<file path="src/rtl/memory_write_responder_pkg.sv">
// memory_write_responder_pkg: response codes and hold-register layout shared by the write responder
// Contents:
//   RESP_OKAY / RESP_SLVERR  write-response encodings (only these two are ever driven)
//   HOLD_FLAG_BITS           width of the held flag stored above the payload in a hold slot
//   addr_in_range            true when a word address maps onto an implemented memory word
package memory_write_responder_pkg;
    localparam logic RESP_OKAY      = 1'b0;
    localparam logic RESP_SLVERR    = 1'b1;
    localparam int   HOLD_FLAG_BITS = 1;

    function automatic logic addr_in_range(input logic [31:0] addr, input int depth);
        return addr < 32'(depth);
    endfunction
endpackage

</file>
<file path="src/rtl/memory_write_responder_chan_hold.sv">
// chan_hold_reg: single-beat valid/ready capture register for one write channel
// Ports:
//   clk, rst   clock, asynchronous active-high reset
//   valid      incoming beat valid
//   ready      high while the slot is empty
//   data       incoming beat payload
//   clear      empties the slot (write committed)
//   held       slot holds a beat
//   held_data  payload of the held beat
module chan_hold_reg
    import memory_write_responder_pkg::*;
#(
    parameter int WIDTH = 4
) (
    input  logic             clk,
    input  logic             rst,
    input  logic             valid,
    output logic             ready,
    input  logic [WIDTH-1:0] data,
    input  logic             clear,
    output logic             held,
    output logic [WIDTH-1:0] held_data
);
    // slot = {held flag, payload}
    logic [WIDTH+HOLD_FLAG_BITS-1:0] slot;

    always_ff @(posedge clk or posedge rst) begin
        if (rst)
            slot <= '0;
        else if (clear)
            slot <= '0;
        else if (valid && ready)
            slot <= {1'b1, data};
    end

    assign held      = slot[WIDTH];
    assign ready     = !held;
    assign held_data = slot[WIDTH-1:0];
endmodule

</file>
<file path="src/rtl/memory_write_responder.sv">
// memory_write_responder: memory-side AW/W/B responder with word array, B slot and read-back port
// Ports:
//   clk, rst                      clock, asynchronous active-high reset
//   aw_valid/aw_ready/aw_address  write-address channel
//   w_valid/w_ready/w_data        write-data channel
//   b_valid/b_ready/b_resp        write-response channel (OKAY=0, SLVERR=1)
//   wr_count                      saturating count of OKAY writes since reset
//   rd_addr/rd_data               combinational read-back, 0 outside the implemented words
module memory_write_responder
    import memory_write_responder_pkg::*;
#(
    parameter int ADDR_WDTH = 4,
    parameter int DATA_WDTH = 32,
    parameter int RESP_WDTH = 1,
    parameter int MEM_DEPTH = 16
) (
    input  logic                 clk,
    input  logic                 rst,
    input  logic                 aw_valid,
    output logic                 aw_ready,
    input  logic [ADDR_WDTH-1:0] aw_address,
    input  logic                 w_valid,
    output logic                 w_ready,
    input  logic [DATA_WDTH-1:0] w_data,
    output logic                 b_valid,
    input  logic                 b_ready,
    output logic [RESP_WDTH-1:0] b_resp,
    output logic [ADDR_WDTH:0]   wr_count,
    input  logic [ADDR_WDTH-1:0] rd_addr,
    output logic [DATA_WDTH-1:0] rd_data
);
    localparam logic [ADDR_WDTH:0] CNT_MAX = '1;

    logic                 aw_held, w_held, commit, in_range;
    logic [ADDR_WDTH-1:0] addr;
    logic [DATA_WDTH-1:0] data;
    logic [DATA_WDTH-1:0] mem [MEM_DEPTH];

    chan_hold_reg #(.WIDTH(ADDR_WDTH)) u_aw (
        .clk(clk), .rst(rst), .valid(aw_valid), .ready(aw_ready), .data(aw_address),
        .clear(commit), .held(aw_held), .held_data(addr)
    );

    chan_hold_reg #(.WIDTH(DATA_WDTH)) u_w (
        .clk(clk), .rst(rst), .valid(w_valid), .ready(w_ready), .data(w_data),
        .clear(commit), .held(w_held), .held_data(data)
    );

    // A commit needs both beats and a B slot that is empty or being emptied this cycle
    assign commit   = aw_held && w_held && (!b_valid || b_ready);
    assign in_range = addr_in_range(32'(addr), MEM_DEPTH);

    // Memory is deliberately outside the reset domain so contents survive rst
    always_ff @(posedge clk) begin
        if (commit && in_range)
            mem[addr] <= data;
    end

    always_ff @(posedge clk or posedge rst) begin
        if (rst) begin
            b_valid  <= 1'b0;
            b_resp   <= '0;
            wr_count <= '0;
        end else begin
            if (commit) begin
                b_valid <= 1'b1;
                b_resp  <= in_range ? RESP_WDTH'(RESP_OKAY) : RESP_WDTH'(RESP_SLVERR);
            end else if (b_ready) begin
                b_valid <= 1'b0;
            end
            if (commit && in_range && wr_count != CNT_MAX)
                wr_count <= wr_count + 1'b1;
        end
    end

    assign rd_data = addr_in_range(32'(rd_addr), MEM_DEPTH) ? mem[rd_addr] : '0;
endmodule
</file>
<file path="config.mk">
export PLATFORM = asap7
export DESIGN_NAME = memory_write_responder
export DESIGN_NICKNAME = d
export VERILOG_FILES = /design/src/rtl/memory_write_responder_pkg.sv /design/src/rtl/memory_write_responder_chan_hold.sv /design/src/rtl/memory_write_responder.sv
export SDC_FILE = /design/constraint.sdc
export NUM_CORES = 1
export LEC_CHECK = 0
export ABC_CLOCK_PERIOD_IN_PS = 535
export BUFFER_PORTS_ARGS = -buffer_cell BUFx2_ASAP7_75t_R
export CORE_MARGIN = 0.75
export CORE_UTILIZATION = 45
export CORNER = BC
export CTS_BUF_LIST = BUFx8_ASAP7_75t_R
export CTS_CLUSTER_DIAMETER = 20
export DETAILED_ROUTE_END_ITERATION = 16
export PLACE_DENSITY_LB_ADDON = 0.1
export SLEW_MARGIN = 10
export SYNTH_ARGS = -nofsm -noshare
export SYNTH_HDL_FRONTEND = slang
export SYNTH_SLANG_ARGS = --single-unit
</file>
<file path="constraint.sdc">
# times in ps, capacitances in fF
create_clock -name clk -period 535 [get_ports clk]
set_clock_uncertainty 20 [all_clocks]
set_input_delay 53.5 -clock clk [delete_from_list [all_inputs] [get_ports clk]]
set_output_delay 53.5 -clock clk [all_outputs]
set_load 0.5 [all_outputs]
</file>
==> results of run 1 <==
[power breakdown]
group | internal [W] | switching [W] | total (W)
sequential | 0.00297 | 0.000633 | 0.00361
combinational | 0.00128 | 0.00117 | 0.00245
clock | 0.000770 | 0.000588 | 0.00136
[critical path, cell delays in order]
cell	delay [ps]
BUFx8	21
BUFx6f	56
OA211x2	42
OA33x2	29
AND2x2	17
BUFx2	13
[per-layer routing]
layer | vias to the layer above | global-route usage | wire length (um)
M3 | 1677 | 0.266 | 5030
M2 | 15700 | 0.320 | 4110
M6 | 0 | 0 | 0
M7 | - | 0 | 0
M5 | 0 | 0.0144 | 130
M4 | 144 | 0.0261 | 988
M1 | 9805 | - | -
[cell usage after synthesis]
| cell type | n |
|---|---|
| AND2x2 | 163 |
| AND2x4 | 2 |
| AND3x1 | 96 |
| AND4x1 | 3 |
| AND4x2 | 1 |
| AND5x1 | 8 |
| AO21x1 | 96 |
| AO32x1 | 32 |
| AOI21x1 | 258 |
| BUFx12f | 11 |
| BUFx2 | 126 |
| BUFx3 | 59 |
| BUFx4f | 32 |
| BUFx6f | 49 |
| DFFASRHQNx1 | 44 |
| DFFHQNx1 | 512 |
| INVx1 | 304 |
| NAND2x1 | 396 |
| NAND2x2 | 7 |
| NOR2x1 | 2 |
| NOR2x2 | 4 |
| OA211x2 | 260 |
| OA21x2 | 291 |
| OA33x2 | 64 |
| OR2x2 | 5 |
| OR3x1 | 34 |
| OR4x1 | 2 |
| OR5x1 | 1 |
| TIEHIx1 | 1 |
| TIELOx1 | 1 |
| XNOR2x2 | 2 |
[stage by stage]
| stage | hold slack [ps] | std cells | power [W] |
|---|---|---|---|
| floorplan | 16.5 | 2909 | 0.00581 |
| global placement | 17.2 | 3024 | 0.00603 |
| detailed placement | 17.6 | 3024 | 0.00606 |
| CTS | 0.0516 | 3233 | 0.00741 |
| global route | 1.31 | 3235 | 0.00762 |
| finish | 6.25 | 3235 | 0.00741 |
[sequential cells by signal, summed over array words and instances, names as in the netlist]
signal     flops
u_w.slot      33
mem          512
u_aw.slot      5
wr_count       5
b_valid        1
[logic make-up after synthesis]
group	share of synthesized area
xor gates and xnor gates	0.000836
and+or+nand+nor	0.168
DFF	0.432
other	0.000228
AOI/OAI and AO/OA	0.291
buffers and inverters	0.108
[repair_timing]
item / CTS / global route
hold endpoints to repair: 38 / 4
setup buffers: 0 / 0
hold buffers: 88 / 2
[worst max-delay path by stage]
stage	startpoint	endpoint	slack, ps	depth (start not counted)
floorplan	rd_addr[1]	rd_data[14]	284	7
global placement	u_w.slot[32]$_DFFE_PP0P_	mem[3][21]$_DFFE_PP_	163	4
detailed placement	u_w.slot[32]$_DFFE_PP0P_	mem[3][19]$_DFFE_PP_	160	4
CTS	u_w.slot[32]$_DFFE_PP0P_	mem[11][9]$_DFFE_PP_	157	4
global route	u_w.slot[32]$_DFFE_PP0P_	mem[2][27]$_DFFE_PP_	136	4
finish	rd_addr[1]	rd_data[22]	133	6
[layout make-up]
cell class                      instances  area, um2
Fill cell                            4363        442
Inverter                              304       13.3
Sequential cell                       556        166
Clock buffer                           90       15.7
Timing Repair Buffer                  214       16.8
Clock inverter                         31       1.47
Tie cell                               45       1.97
Multi-Input combinational cell       1727        177
Tap cell                              268       7.81
==> impl_metrics.env, run 1 <==
export IMPL_num_antenna_cells=0
export IMPL_status="finished, final reports clean"
export IMPL_ys_seq_area_frac=0.432
export IMPL_min_to="u_w.slot[15]$_DFFE_PP0P_"
export IMPL_port_buffers=84
export IMPL_synth_seq_cells=556
export IMPL_syn_inst=2866
export IMPL_post_cts_resized=0
export IMPL_gp_congestion=0.537
export IMPL_cap_violations=0
export IMPL_grt_pass1_vias=23700
export IMPL_dp_slack_ps=160
export IMPL_reg2reg_setup_slack_ps=145
export IMPL_drc=0
export IMPL_setup_tns_ps=0
export IMPL_worstHoldPathCells=4
export IMPL_cts_num_sinks=556
export IMPL_syn_area_per_cell_um2=0.134
export IMPL_relSlewSlack=0.145
export IMPL_crit_required_ps=462
export IMPL_setup_viol=0
export IMPL_synth_area_leaders="DFFHQNx1 39%, NAND2x1 9.0%, OA211x2 7.9%"
export IMPL_overflow=0
export IMPL_fp_dieW_um=30.7
export IMPL_rsz0062_at_grt="no"
export IMPL_finalNetCount=2961
export IMPL_holdCritPathClass="input pin to register"
export IMPL_fin_ws_ps=133
export IMPL_r2r_end="mem[2][27]$_DFFE_PP_"
export IMPL_min_delay_start="w_data[15]"
export IMPL_p_leak_nw=240
export IMPL_wl_per_cell_um=3.17
export IMPL_critPathCaptureType="primary output"
export IMPL_period_needed_ps=402
export IMPL_coreArea_um2=842
export IMPL_r2r_start="u_w.slot[32]$_DFFE_PP0P_"
export IMPL_clock_path_buffers=3
export IMPL_cp_start_kind="input pin"
export IMPL_timing_final_hold_violations=0
export IMPL_place_area_um2=376
export IMPL_dpl_hpwl_mm=5.32
export IMPL_final_util=0.475
export IMPL_synth_distinct_cells=31
export IMPL_ir_drop_v=0.00489
export IMPL_drive_gt1_frac=0.377
export IMPL_grt_first_pass_wirelength_mm=14.7
export IMPL_drtAntennaViolNets=0
export IMPL_timing_final_crit_share=0.751
export IMPL_grt_total_usage=0.129
export IMPL_synth_top_area_share=0.389
export IMPL_viasPerCell=8.44
export IMPL_layout_common_cells="512 x DFFHQNx1, 396 x NAND2x1, 327 x INVx1"
export IMPL_yosysTopAreaCell="DFFHQNx1"
export IMPL_slew_viol_final=0
export IMPL_areaGrowthSynthToFinish_pct=4.27
export IMPL_grt_max_degree=129
export IMPL_via_count=27300
export IMPL_cts_tree="built"
export IMPL_cts_buffers=68
export IMPL_cp_max_fo=82
export IMPL_worst_pin_slew_ps=273
export IMPL_start_util=0.456
export IMPL_reg2reg_depth=4
export IMPL_critPathKind="input pin to primary output"
export IMPL_final_common_cell="DFFHQNx1"
export IMPL_num_rows=107
export IMPL_die_area_um2=943
export IMPL_wl_mm=10.3
export IMPL_root_buffer="BUFx8"
export IMPL_yosysWarnings=1
export IMPL_drtIter0Drc=813
export IMPL_h_tree_depth=3
export IMPL_io_pin_count=86
export IMPL_first_pass_iters=6
export IMPL_power_density_mw_per_mm2=18500
export IMPL_insertion_delay_ps=68
export IMPL_max_freq_ghz=2.49
export IMPL_die_h_um=30.7
export IMPL_critPathArrivalTime_ps=328
export IMPL_clk_pin_slew_worst_paths_ps=12
export IMPL_stdcell_area_um2=400
export IMPL_syn_area_um2=384
Note: power is estimated with default switching activity, not from simulation.
==> run 2, diff against run 1 <==
--- a/config.mk
+++ b/config.mk
@@ -5,7 +5,7 @@
 export SDC_FILE = /design/constraint.sdc
 export NUM_CORES = 1
 export LEC_CHECK = 0
-export ABC_CLOCK_PERIOD_IN_PS = 535
+export ABC_CLOCK_PERIOD_IN_PS = 390
 export BUFFER_PORTS_ARGS = -buffer_cell BUFx2_ASAP7_75t_R
 export CORE_MARGIN = 0.75
 export CORE_UTILIZATION = 45
==> constraint.sdc (replaced) <==
# times in ps, capacitances in fF
create_clock -name clk -period 390 [get_ports clk]
set_clock_uncertainty 20 [all_clocks]
set_input_delay 39 -clock clk [delete_from_list [all_inputs] [get_ports clk]]
set_output_delay 39 -clock clk [all_outputs]
set_load 0.5 [all_outputs]
==> run 2 against run 1 <==
Highest routed layer is now M7. Combinational power increased by 39%. Cell area grew 1.7%. Die area unchanged. Largest power group unchanged. Hold slack about the same. Critical path type is now register to register. Final cell count rose by 2.7%. Non-clock buffer count rose by 89.
==> impl_metrics.env, run 2 (synthesized netlist as in run 1, its figures left out) <==
export IMPL_top_usage_layer="M2"
export IMPL_h_tree_depth=3
export IMPL_power_density_mw_per_mm2=25000
export IMPL_reg_top3="mem x512, u_w.slot x33"
export IMPL_timing_final_hold_violations=0
export IMPL_coreArea_um2=842
export IMPL_worstHoldPathCells=5
export IMPL_via_count=27200
export IMPL_cpPeakStageDelay_ps=65
export IMPL_num_antenna_cells=0
export IMPL_critPathCaptureType="register"
export IMPL_layout_common_cells="512 x DFFHQNx1, 396 x NAND2x1, 336 x INVx1"
export IMPL_grt_total_usage=0.129
export IMPL_clk_pin_slew_worst_paths_ps=12
export IMPL_grt_first_pass_wirelength_mm=14.7
export IMPL_grt_pass1_vias=24100
export IMPL_setup_tns_ps=0
export IMPL_drtAntennaViolNets=0
export IMPL_status="finished, final reports clean"
export IMPL_use_m2=0.309
export IMPL_wl_per_cell_um=3.06
export IMPL_crit_chain="INVx1 -> AND4x2 -> BUFx6f -> AO21x1 -> OA21x2"
export IMPL_max_freq_ghz=3.20
export IMPL_final_common_cell="DFFHQNx1"
export IMPL_cp_start_kind="register"
export IMPL_die_h_um=30.7
export IMPL_stdcell_area_um2=407
export IMPL_cts_num_sinks=556
export IMPL_viasPerCell=8.19
export IMPL_overflow=0
export IMPL_timing_final_crit_share=0.802
export IMPL_port_buffers=84
export IMPL_die_area_um2=943
export IMPL_wl_mm=10.2
export IMPL_drc=0
export IMPL_crit_family="flip-flops"
export IMPL_post_cts_resized=0
export IMPL_hold_buffers=143
export IMPL_power_total_w=0.0102
export IMPL_cp_startpoint="u_aw.slot[3]$_DFFE_PP0P_"
export IMPL_start_util=0.456
export IMPL_clock_path_buffers=3
export IMPL_final_util=0.483
export IMPL_crit_required_ps=428
export IMPL_cpMaxStageDelayCell="DFFASRHQNx1"
export IMPL_relSlewSlack=0.370
export IMPL_instances_no_fill=3323
export IMPL_min_delay_start="w_data[25]"
export IMPL_critPathArrivalTime_ps=351
export IMPL_num_rows=107
export IMPL_largest_register="mem"
export IMPL_holdCritPathClass="input pin to register"
export IMPL_grtUsagem4=0.0287
export IMPL_finalNetCount=3050
export IMPL_grt_max_degree=81
export IMPL_worst_pin_slew_ps=202
export IMPL_reg2reg_depth=5
export IMPL_root_buffer="BUFx8"
export IMPL_fillerInstances=4426
export IMPL_largest_reg_flops=512
export IMPL_p_leak_nw=246
export IMPL_worst_path_buf_inv=2
export IMPL_grtUsagem3=0.267
export IMPL_critPathKind="register to register"
export IMPL_gp_congestion=0.547
export IMPL_io_pin_count=86
export IMPL_cts_buffers=68
export IMPL_placedCellCount=3060
export IMPL_cap_violations=0
export IMPL_insertion_delay_ps=68
export IMPL_rsz0062_at_grt="no"
export IMPL_r2r_start="u_aw.slot[3]$_DFFE_PP0P_"
export IMPL_period_needed_ps=313
export IMPL_reg2reg_setup_slack_ps=77
export IMPL_place_area_um2=380
export IMPL_slew_viol_final=0
export IMPL_fp_dieW_um=30.7
export IMPL_drive_gt1_frac=0.392
export IMPL_cts_tree="built"
export IMPL_drtIter0Drc=648
export IMPL_r2r_end="mem[9][2]$_DFFE_PP_"
export IMPL_min_to="u_w.slot[25]$_DFFE_PP0P_"
export IMPL_cp_max_fo=46
export IMPL_areaGrowthSynthToFinish_pct=6.09
export IMPL_ir_drop_v=0.00534
export IMPL_first_pass_iters=5
export IMPL_setup_viol=0
export IMPL_cts_setup_buffers=0
export IMPL_dpl_hpwl_mm=5.65
[run 2: layer usage]
metal  routed length [um]  vias to the layer above  part of all wire
M5                    175                        2             0.017
M6                      0                        2                 0
M1                      -                     9982                 -
M3                   4970                     1649              0.49
M2                   4020                    15400              0.40
M4                    993                      175             0.098
M7                      3                        -           0.00030
[run 2: worst max-delay path by stage]
stage,to,slack [ps],depth (start not counted)
after CTS,mem[11][21]$_DFFE_PP_,88,4
after detailed placement,mem[9][6]$_DFFE_PP_,91,5
final,mem[9][2]$_DFFE_PP_,77,5
after global placement,rd_data[31],91,7
after global routing,mem[9][2]$_DFFE_PP_,72,5
after floorplan,rd_data[14],168,7
[run 2: per-stage QoR]
step	hold slack, ps	setup WS (ps)
final	6.27	77.4
after global routing	1.99	71.8
after CTS	0.0843	88.0
after detailed placement	17.5	91.0
after global placement	17.2	90.7
after floorplan	16.5	168
[run 2: layout make-up]
class	instances	area, um2	share of cell area
Multi-Input combinational cell	1727	177	0.435
Sequential cell	556	166	0.408
Timing Repair Buffer	303	24.5	0.0601
Clock buffer	86	15.0	0.0370
Inverter	304	13.3	0.0327
Tap cell	268	7.81	0.0192
Tie cell	45	1.97	0.00483
Clock inverter	34	1.52	0.00372
[run 2: report_power, final]
group          switching [W]  internal (W)  total [W]
clock network       0.000800       0.00101    0.00181
registers           0.000870       0.00408    0.00495
logic                0.00162       0.00179    0.00341
[run 2: worst reg2reg max path, delay by kind of cell (launching register included)]
family	cells	stage delay (ps)
DFF	1	65
AOI/OAI and AO/OA	2	77
buffers and inverters	2	79
and+or+nand+nor	1	63
